### config.mk
export PLATFORM = ihp-sg13g2
export DESIGN_NAME = twos_dec_serial
export DESIGN_NICKNAME = d
export VERILOG_FILES = /design/src/rtl/twos_dec_serial.sv
export SDC_FILE = /design/constraint.sdc
export NUM_CORES = 1
export LEC_CHECK = 0
export ABC_AREA = 1
export BUFFER_PORTS_ARGS = -buffer_cell sg13g2_buf_2
export CAP_MARGIN = 10
export CORE_AREA = 20 20 83 86
export DETAILED_ROUTE_END_ITERATION = 10
export DIE_AREA = 0 0 103 106
export GPL_TIMING_DRIVEN = 0
export PLACE_DENSITY = 0.64
export SYNTH_ARGS = -nofsm -noshare
export SYNTH_HDL_FRONTEND = slang
export SYNTH_SLANG_ARGS = --single-unit
### constraint.sdc
create_clock -name clk -period 1.1 [get_ports clk]
set_clock_uncertainty 0.05 [all_clocks]
set_input_delay 0.22 -clock clk [delete_from_list [all_inputs] [get_ports clk]]
set_output_delay 0.22 -clock clk [all_outputs]
set_load 0.03 [all_outputs]
### src/rtl/twos_dec_serial.sv
// twos_dec_serial: bit-serial two's-complement to sign-magnitude decoder.
// Accepts one WIDTH-bit word through a valid/ready handshake. It then walks
// the word LSB-first, one bit per clock, using copy-until-first-one-then-invert.
// The result is held until the consumer accepts it.
//
// Optional feature macro: TWOS_DEC_SAT_EN. When it is defined, the most-negative
// input saturates to 2^(WIDTH-1)-1 and sets out_sat.
//
// Ports:
//   clk, rst_n            rising-edge clock, synchronous active-low reset
//   in_valid/in_ready     input handshake; in_ready is high only in IDLE
//   in_data[WIDTH]        two's-complement operand
//   out_valid/out_ready   output handshake
//   out_sign              sign of the operand
//   out_mag[WIDTH]        unsigned magnitude
//   out_sat               most-negative input was saturated
module twos_dec_serial #(
   parameter int unsigned WIDTH = 5
) (
   input  logic             clk,
   input  logic             rst_n,
   input  logic             in_valid,
   output logic             in_ready,
   input  logic [WIDTH-1:0] in_data,
   output logic             out_valid,
   input  logic             out_ready,
   output logic             out_sign,
   output logic [WIDTH-1:0] out_mag,
   output logic             out_sat
);

   localparam int unsigned CW = (WIDTH > 2) ? $clog2(WIDTH) : 1;
   localparam logic [CW-1:0] LAST_CNT = CW'(WIDTH - 1);

   localparam logic [1:0] IDLE  = 2'd0;
   localparam logic [1:0] SHIFT = 2'd1;
   localparam logic [1:0] DONE  = 2'd2;

   logic [1:0]       state;
   logic [1:0]       state_n;
   logic [WIDTH-1:0] sreg;
   logic [CW-1:0]    cnt;
   logic             seen;
   logic             accept_c;
   logic             last_c;
   logic             mbit_c;

   // State register
   always_ff @(posedge clk) begin
      if (!rst_n) state <= IDLE;
      else        state <= state_n;
   end

   // Next-state and handshake strobes
   always_comb begin
      state_n  = state;
      accept_c = 1'b0;
      last_c   = 1'b0;
      case (state)
         IDLE: begin
            if (in_valid && in_ready) begin
               accept_c = 1'b1;
               state_n  = SHIFT;
            end
         end
         SHIFT: begin
            if (cnt == LAST_CNT) begin
               last_c  = 1'b1;
               state_n = DONE;
            end
         end
         DONE: begin
            if (out_valid && out_ready) state_n = IDLE;
         end
         default: state_n = IDLE;
      endcase
   end

   // For a negative word, copy bits up to and including the first one, then invert.
   assign mbit_c = out_sign ? (sreg[0] ^ seen) : sreg[0];

   // Datapath and registered outputs
   always_ff @(posedge clk) begin
      if (!rst_n) begin
         in_ready  <= 1'b1;
         out_valid <= 1'b0;
         out_sign  <= 1'b0;
         out_mag   <= '0;
         out_sat   <= 1'b0;
         sreg      <= '0;
         cnt       <= '0;
         seen      <= 1'b0;
      end else begin
         in_ready  <= (state_n == IDLE);
         out_valid <= (state_n == DONE);
         if (accept_c) begin
            sreg     <= in_data;
            out_sign <= in_data[WIDTH-1];
            cnt      <= '0;
            seen     <= 1'b0;
            out_sat  <= 1'b0;
         end else if (state == SHIFT) begin
            sreg    <= sreg >> 1;
            out_mag <= {mbit_c, out_mag[WIDTH-1:1]};
            seen    <= seen | sreg[0];
            cnt     <= cnt + CW'(1);
`ifdef TWOS_DEC_SAT_EN
            // Negative with no one below the sign bit: the most-negative word.
            if (last_c && out_sign && !seen) begin
               out_mag <= {1'b0, {(WIDTH-1){1'b1}}};
               out_sat <= 1'b1;
            end
`else
            out_sat <= 1'b0;
`endif
         end
      end
   end

endmodule

==> impl_metrics.ini, run 1 <==
[pwr]
peakVddDrop_mv = 3.35
p_leak_nw = 119
power_density_mw_per_mm2 = 698

[cts]
cts_tree = done
clkSlewWorstSetupHoldPaths_ns = 0.06
cts_root_buffer = buf_2
cts_resized = 0
cts_setup_buffers = 0
cts.path.max_buffers = 2
worstSkewPairLatency_ns = 0.19
h-tree-depth = 2
clock_sinks = 18
cts_hold_buf = 0
cts_buffers = 5

[placement]
place_area_sq_mm = 0.00188
portBuffers = 15
dpl.hpwl_mm = 2.07
gp_congestion = 0.483

[final_layout]
final_nets = 152
diodes = 0
final_area_sq_mm = 0.00194
ff_latch_area_sq_um = 885
finish.utilization_pct = 51.4
area_growth_pct = 22.3
drive_gt1_share_pct = 23.8
multi_input_comb_area_sq_um = 573
nFillCells = 233

[drt]
drtPass1Iterations = 4
wirelength_mm = 2.68
vias_per_cell = 4.92
wl_per_cell_um = 18.7
route.detailed.drc = 0
antenna_left = 0
drt_iter0_drc = 33
vias = 704

[setup_path]
critPathTopFamily = buffers and inverters
arrival_ns = 0.98
r2r_start = state[0]$_SDFF_PN0_
path_class = register to register
worstSetupEndpointType = register
critPathSlowestCell = dfrbpq_2
crit_start = state[0]$_SDFF_PN0_
cp_data_required_time_ns = 1.11
r2r_slack_ns = 0.13
r2r_cells = 6
cp_num_buf_inv = 3
worst_r2r_endpoint = cnt[1]$_SDFFE_PP0P_
cp.depth = 6
max_stage_delay_ns = 0.23
path_cells = inv_2 > nor2_2 > buf_8 > buf_2 > a21oi_1 > nor3_1
cp-start-kind = register
crit_fanout = 8
endpoint = cnt[1]$_SDFFE_PP0P_

[logic_synthesis]
synthTopCellsByCount = 18 x dfrbpq_1, 15 x nand2_1, 13 x a21oi_1
synth_warnings = 1
synth_top_cell_by_area = dfrbpq_1
synth.cell_area_sq_mm = 0.00159
synth_cell_types = 19
synth_top_flop_cell = dfrbpq_1
syn_avg_cell_area_sq_um = 15.9
synth.most_common_cell = dfrbpq_1
yosysSeqAreaShare_pct = 55.5
synthesis.instances = 100
netlist_top_cells_area = dfrbpq_1 56%, a21oi_1 7.4%, nand2_1 6.9%, nand3_1 6.3%, o21ai_1 4.0%
ys_seq_elements = 18
synth_top_area_share_pct = 55.5

[floorplan]
ios = 18
nWellTaps = 0
die_h_um = 106
start_util_pct = 42.1
die_area_sq_mm = 0.0109
num_rows = 16
die_w_um = 103
core_area_sq_mm = 0.00377

[grt]
track_usage_pct = 3.90
antenna_found_initial = 0
grt_max_degree = 9
grt_pass1_wl_mm = 4.52
grt_pass1_vias = 768
gr-total-overflow = 0

[sta]
setup_viol = 0
finalMaxSlewViolations = 0
drv_fanout = 0
hold_ws_ns = 0.155
timing.fmax_mhz = 1030
post-route-period-util_pct = 88.4
post-route-min-period_ns = 0.972
setup_tns_ns = 0
tightest_slew_ns = 0.171
finalHoldViolCount = 0
slew_headroom_pct = 93.2
rsz0062_at_grt = no

[status]
outcome = complete, no violations

[flow_run]
drv_cap = 0

[worst_hold_path]
hold_depth = 3
hold_class = primary input to register
==> layer usage <==
metal | wire length, um | global-route usage, % | vias up
Metal5 | 0 | 0 | -
Metal4 | 2 | 0 | 0
Metal3 | 1180 | 6.48 | 2
Metal2 | 1500 | 9.56 | 298
Metal1 | - | - | 404
==> registers in the layout, summed over array words and instances, names as in the netlist <==
name,cells
out_mag,5
sreg,5
cnt,3
state,2
in_ready,1
out_sign,1
seen,1
==> tightest hold or removal path: cells and delay by family <==
kind	cells	cell delay, ns
buffers and inverters	1	0.07
AOI/OAI and AO/OA	2	0.07
==> how the worst min path moves through the flow <==
stage,to,from
final,out_mag[3]$_SDFFE_PN0P_,rst_n
after global routing,out_mag[3]$_SDFFE_PN0P_,rst_n
after CTS,out_mag[3]$_SDFFE_PN0P_,rst_n
after detailed placement,seen$_SDFFE_PP0P_,seen$_SDFFE_PP0P_
after global placement,seen$_SDFFE_PP0P_,seen$_SDFFE_PP0P_
after floorplan,seen$_SDFFE_PP0P_,seen$_SDFFE_PP0P_
==> cell families (layout without fill, tap and decap cells) <==
| logic type | Yosys count | after routing | share of synthesized area, % |
|---|---|---|---|
| AOI/OAI and AO/OA | 20 | 20 | 11.4 |
| xor gates and xnor gates | 3 | 3 | 2.74 |
| other | 2 | 19 | 0.914 |
| buffers and inverters | 16 | 42 | 7.43 |
| and+or+nand+nor | 41 | 41 | 21.9 |
| DFF | 18 | 18 | 55.5 |
==> power by group <==
group          total [mW]  switching, mW  internal, mW
clock               0.244          0.148        0.0959
combinational       0.158         0.0997        0.0581
sequential          0.954         0.0182         0.935
total                1.36          0.266          1.09
==> placed cells by master, fill, tap and decap left out <==
cell type	n
buf_2	23
tiehi	18
dfrbpq_1	16
nand2_1	15
a21oi_1	13
inv_1	12
nand3_1	11
o21ai_1	7
nor2_1	6
nor2_2	3
buf_1	3
xnor2_1	3
inv_2	2
nand2_2	2
nor3_1	2
dfrbpq_2	2
inv_4	1
nand4_1	1
buf_8	1
nand3b_1	1
tielo	1
==> layout make-up <==
class / count / area share, %
sequential: 18 / 45.6
multi-input combinational: 64 / 29.5
timing repair buffer: 19 / 8.79
tie: 19 / 7.10
inverter: 13 / 4.11
clock buffer: 5 / 2.34
buffer: 3 / 1.96
clock inverter: 2 / 0.561
==> stage by stage <==
| step | setup WS [ns] | power, mW | std cells |
|---|---|---|---|
| global route | 0.0499 | 1.40 | 143 |
| finish | 0.128 | 1.36 | 143 |
| floorplan | 0.233 | 1.07 | 117 |
| CTS | 0.0138 | 1.36 | 143 |
| detailed placement | 0.0240 | 1.12 | 136 |
| global placement | 0.167 | 1.11 | 132 |
Note: power is estimated with default switching activity, not from simulation.
==> run 2: changes to the inputs <==
==> constraint.sdc (replaced) <==
create_clock -name clk -period 1 [get_ports clk]
set_clock_uncertainty 0.05 [all_clocks]
set_input_delay 0.2 -clock clk [delete_from_list [all_inputs] [get_ports clk]]
set_output_delay 0.2 -clock clk [all_outputs]
set_load 0.03 [all_outputs]
==> impl_metrics.ini, run 2 (same netlist as run 1, synthesis figures left out) <==
[placement]
pre_cts_ws_ns = -0.0602
dp_cells = 136
place_area_sq_mm = 0.00188
gp_congestion = 0.483
portBuffers = 15
dpl.hpwl_mm = 2.07

[sta]
finalMaxSlewViolations = 0
slew_headroom_pct = 93.1
post-route-min-period_ns = 0.916
setup_viol = 0
post-route-period-util_pct = 91.6
rsz0062_at_grt = no
hold_ws_ns = 0.136
drv_fanout = 0
timing.fmax_mhz = 1090
tightest_slew_ns = 0.173
worst_slack_ns = 0.0839
setup_tns_ns = 0
finalHoldViolCount = 0

[pwr]
p_leak_nw = 116
peakVddDrop_mv = 3.68
internal_power_mw = 1.21
pwr-share-comb_pct = 12.6
switching_share_pct = 19.5
seqPwrFrac_pct = 69.7
switching_power_mw = 0.294
clkPwrFrac_pct = 17.7
power_density_mw_per_mm2 = 749

[floorplan]
ios = 18
start_util_pct = 42.1
die_w_um = 103
core_area_sq_mm = 0.00377
num_rows = 16
nWellTaps = 0
die_area_sq_mm = 0.0109
die_h_um = 106

[grt]
grt_pass1_wl_mm = 4.54
track_usage_pct = 3.91
grt_pass1_vias = 767
gr-total-overflow = 0
grt_max_degree = 9
antenna_found_initial = 0

[drt]
wl_metal2_mm = 1.53
vias_per_cell = 4.87
wl_metal3_mm = 1.17
vias = 736
route.detailed.drc = 0
highest_layer = Metal4
drt_iter0_drc = 38
wl_per_cell_um = 18.0
wirelength_mm = 2.72
antenna_left = 0
dr_wl_metal4_um = 21
drtPass1Iterations = 4

[setup_path]
arrival_ns = 0.93
crit_fanout = 8
worst_r2r_endpoint = cnt[1]$_SDFFE_PP0P_
r2r_slack_ns = 0.08
r2r_cells = 6
path_class = register to register
cp_data_required_time_ns = 1.01
worstSetupEndpointType = register
r2r_start = state[0]$_SDFF_PN0_
cp-start-kind = register

[cts]
cts.path.max_buffers = 2
cts_buffers = 5
cts_root_buffer = buf_2
clock_sinks = 18
cts_hold_buf = 0
h-tree-depth = 2
worstSkewPairLatency_ns = 0.19
clkSlewWorstSetupHoldPaths_ns = 0.06
cts_tree = done

[worst_hold_path]
hold_depth = 3
whs_endpoint = out_mag[3]$_SDFFE_PN0P_
hold_class = primary input to register
hp-start = rst_n

[final_layout]
layout_commonest_cell = buf_2
final_area_sq_mm = 0.00201
diodes = 0
final_nets = 160
area_growth_pct = 26.5
top_regs = out_mag: 5 flops, sreg: 5 flops, cnt: 3 flops
layout_common_cells = 24 x buf_2, 18 x tiehi, 16 x dfrbpq_1
drive_gt1_share_pct = 23.8
fin_cells = 151

[status]
outcome = complete, no violations

[flow_run]
drv_cap = 0
run 2: metrics by stage:
| step | util, % | power [mW] |
|---|---|---|
| floorplan | - | 1.18 |
| global placement | 48.9 | 1.23 |
| detailed placement | 49.7 | 1.24 |
| CTS | 51.4 | 1.50 |
| global route | 53.2 | 1.56 |
| finish | 53.2 | 1.50 |
run 2: what timing repair did:
action                                  in CTS  in global routing
cloned                                       0                  0
pin swaps                                    0                  3
endpoints found under the setup margin       9                 11
resized for setup                            4                  2
setup buffers                                0                  8
run 2: critical path, stage by stage, from the launching register on:
cell and delay [ns]:
dfrbpq_2 0.21, inv_2 0.04, nor2_2 0.12, buf_8 0.11
buf_4 0.11, a21oi_1 0.07, nor3_1 0.08
run 2: metal layers:
metal   vias up  GRT usage, %
Metal5        -             0
Metal4        0             0
Metal3        4          6.52
Metal2      310          9.56
Metal1      422             -
run 2: power by group through the flow:
stage / sequential, mW / clock, mW / combinational [mW]
2_1_floorplan: 1.08 / 0 / 0.0956
3_3_place_gp: 1.06 / 0 / 0.163
3_5_place_dp: 1.06 / 0 / 0.171
4_1_cts: 1.05 / 0.275 / 0.174
5_1_grt: 1.05 / 0.294 / 0.213
6_report: 1.05 / 0.266 / 0.189
run 2: worst max path at each step:
stage                        start                     to  slack [ns]  cells past startpoint
3_5_place_dp   state[0]$_SDFF_PN0_    cnt[1]$_SDFFE_PP0P_       -0.06                      6
3_3_place_gp              in_valid   sreg[1]$_SDFFE_PN0P_        0.09                      7
2_1_floorplan  state[1]$_SDFF_PN0_   sreg[1]$_SDFFE_PN0P_        0.13                      5
5_1_grt        in_ready$_SDFF_PN1_  out_sign$_SDFFE_PN0P_        0.02                      7
6_report       state[0]$_SDFF_PN0_    cnt[1]$_SDFFE_PP0P_        0.08                      6
4_1_cts        state[1]$_SDFF_PN0_   sreg[4]$_SDFFE_PN0P_       0.008                      5
run 2: area by class of cell:
class / instances / area (sq um)
Fill cell: 226 / 1770
Tie cell: 19 / 138
Inverter: 13 / 79.8
Multi-Input combinational cell: 64 / 573
Timing Repair Buffer: 27 / 238
Sequential cell: 18 / 885
Clock inverter: 2 / 10.9
Clock buffer: 5 / 45.4
Buffer: 3 / 38.1
==> run 3: changes to the inputs <==
--- a/config.mk
+++ b/config.mk
@@ -13,6 +13,8 @@
 export DIE_AREA = 0 0 103 106
 export GPL_TIMING_DRIVEN = 0
 export PLACE_DENSITY = 0.64
+export SETUP_SLACK_MARGIN = 0.1
+export SKIP_LAST_GASP = 1
 export SYNTH_ARGS = -nofsm -noshare
 export SYNTH_HDL_FRONTEND = slang
 export SYNTH_SLANG_ARGS = --single-unit
==> impl_metrics.ini, run 3 (same netlist as run 1, synthesis figures left out) <==
[grt]
grt_pass1_wl_mm = 4.60
grtUsagemetal4_pct = 0
gr-usage-metal2_pct = 9.98
grt_pass1_vias = 774
track_usage_pct = 3.99
grt_max_degree = 9
top_usage_layer = Metal2
grtUsagemetal3_pct = 6.48
gr-total-overflow = 0
antenna_found_initial = 0

[sta]
finalMaxSlewViolations = 0
post-route-min-period_ns = 0.878
post-route-period-util_pct = 87.8
worst_slack_ns = 0.122
rsz0062_at_grt = yes
tightest_slew_ns = 0.179
timing.fmax_mhz = 1140
drv_fanout = 0
slew_headroom_pct = 92.9
setup_viol = 0
finalHoldViolCount = 0

[drt]
vias = 803
antenna_left = 0
vias_per_cell = 4.87
drt_iter0_drc = 63
drtPass1Iterations = 4
wirelength_mm = 3.07
wl_per_cell_um = 18.6
route.detailed.drc = 0

[placement]
gp_congestion = 0.483
dpl.hpwl_mm = 2.07
pre_cts_ws_ns = -0.0602
portBuffers = 15

[worst_hold_path]
whs_endpoint = out_mag[3]$_SDFFE_PN0P_
hp-start = rst_n
hold_depth = 3
hold_class = primary input to register

[floorplan]
ios = 18
die_area_sq_mm = 0.0109
die_h_um = 106
start_util_pct = 42.1
core_area_sq_mm = 0.00377
die_w_um = 103
num_rows = 16
nWellTaps = 0

[setup_path]
r2r_cells = 7
worstSetupEndpointType = register
r2r_slack_ns = 0.12
path_class = register to register
cp_data_required_time_ns = 1.02
worst_r2r_endpoint = cnt[2]$_SDFFE_PP0P_
crit_fanout = 7
cp-start-kind = register
arrival_ns = 0.90
r2r_start = state[0]$_SDFF_PN0_

[flow_run]
drv_cap = 0

[pwr]
power_density_mw_per_mm2 = 698
peakVddDrop_mv = 4.32
finalPower_mw = 1.58
p_leak_nw = 106

[final_layout]
layout_common_cells = 21 x buf_2, 19 x buf_1, 18 x tiehi
area_growth_pct = 42.3
drive_gt1_share_pct = 26.7
top_regs = out_mag: 5 flops, sreg: 5 flops, cnt: 3 flops
final_nets = 174
layout_commonest_cell = buf_2
diodes = 0

[status]
outcome = complete, no violations

[cts]
clkSlewWorstSetupHoldPaths_ns = 0.06
worstSkewPairLatency_ns = 0.19
clock_sinks = 18
h-tree-depth = 2
cts_hold_buf = 0
cts.path.max_buffers = 2
cts_root_buffer = buf_2
cts_buffers = 5
cts_tree = done
==> run 3: power by group <==
part / internal [mW] / switching [mW] / total [mW]
Combinational: 0.124 / 0.131 / 0.255
Sequential: 1.03 / 0.0208 / 1.05
Clock: 0.106 / 0.166 / 0.272
Total: 1.26 / 0.318 / 1.58
==> run 3: what timing repair did <==
item / CTS / global route
pin swaps: 2 / 9
gates resized for setup: 8 / 14
setup buffers: 4 / 18
endpoints found under the setup margin: 14 / 14
==> run 3: worst max-delay path by stage <==
stage / from / endpoint / slack (ns) / depth (start not counted)
global placement: in_valid / sreg[1]$_SDFFE_PN0P_ / 0.09 / 7
detailed placement: state[0]$_SDFF_PN0_ / cnt[1]$_SDFFE_PP0P_ / -0.06 / 6
floorplan: state[1]$_SDFF_PN0_ / sreg[1]$_SDFFE_PN0P_ / 0.13 / 5
global route: state[0]$_SDFF_PN0_ / cnt[2]$_SDFFE_PP0P_ / 0.05 / 7
CTS: state[0]$_SDFF_PN0_ / cnt[1]$_SDFFE_PP0P_ / 0.08 / 6
finish: state[0]$_SDFF_PN0_ / cnt[2]$_SDFFE_PP0P_ / 0.12 / 7
==> run 3: through the flow <==
| stage | std cells | cell area [sq um] | TNS, ns | utilization [%] | hold WS (ns) |
|---|---|---|---|---|---|
| after floorplan | 117 | 1710 | 0 | - | 0.212 |
| after global placement | 132 | 1850 | 0 | 48.9 | 0.224 |
| after detailed placement | 136 | 1880 | -0.254 | 49.7 | 0.230 |
| after CTS | 147 | 1990 | 0 | 52.7 | 0.131 |
| after global routing | 165 | 2260 | 0 | 59.9 | 0.140 |
| final | 165 | 2260 | 0 | 59.9 | 0.133 |
==> run 3: cell type report <==
type / instances / area (sq um)
Clock inverter: 2 / 10.9
Multi-Input combinational cell: 64 / 593
Timing Repair Buffer: 41 / 464
Fill cell: 215 / 1520
Buffer: 3 / 38.1
Clock buffer: 5 / 45.4
Sequential cell: 18 / 885
Inverter: 13 / 83.5
Tie cell: 19 / 138
==> run 3: critical path, stage by stage (launching register included) <==
cell	delay (ns)
dfrbpq_2	0.22
inv_4	0.03
nor2_2	0.10
inv_4	0.06
buf_16	0.08
nor2_2	0.07
xnor2_1	0.07
nor2_1	0.07
==> run 3: metal layers <==
| metal | wire, um | part of all wire (%) | vias to the layer above |
|---|---|---|---|
| Metal5 | 6 | 0.20 | - |
| Metal4 | 35 | 1.1 | 2 |
| Metal3 | 1270 | 42 | 12 |
| Metal2 | 1750 | 57 | 340 |
| Metal1 | - | - | 449 |
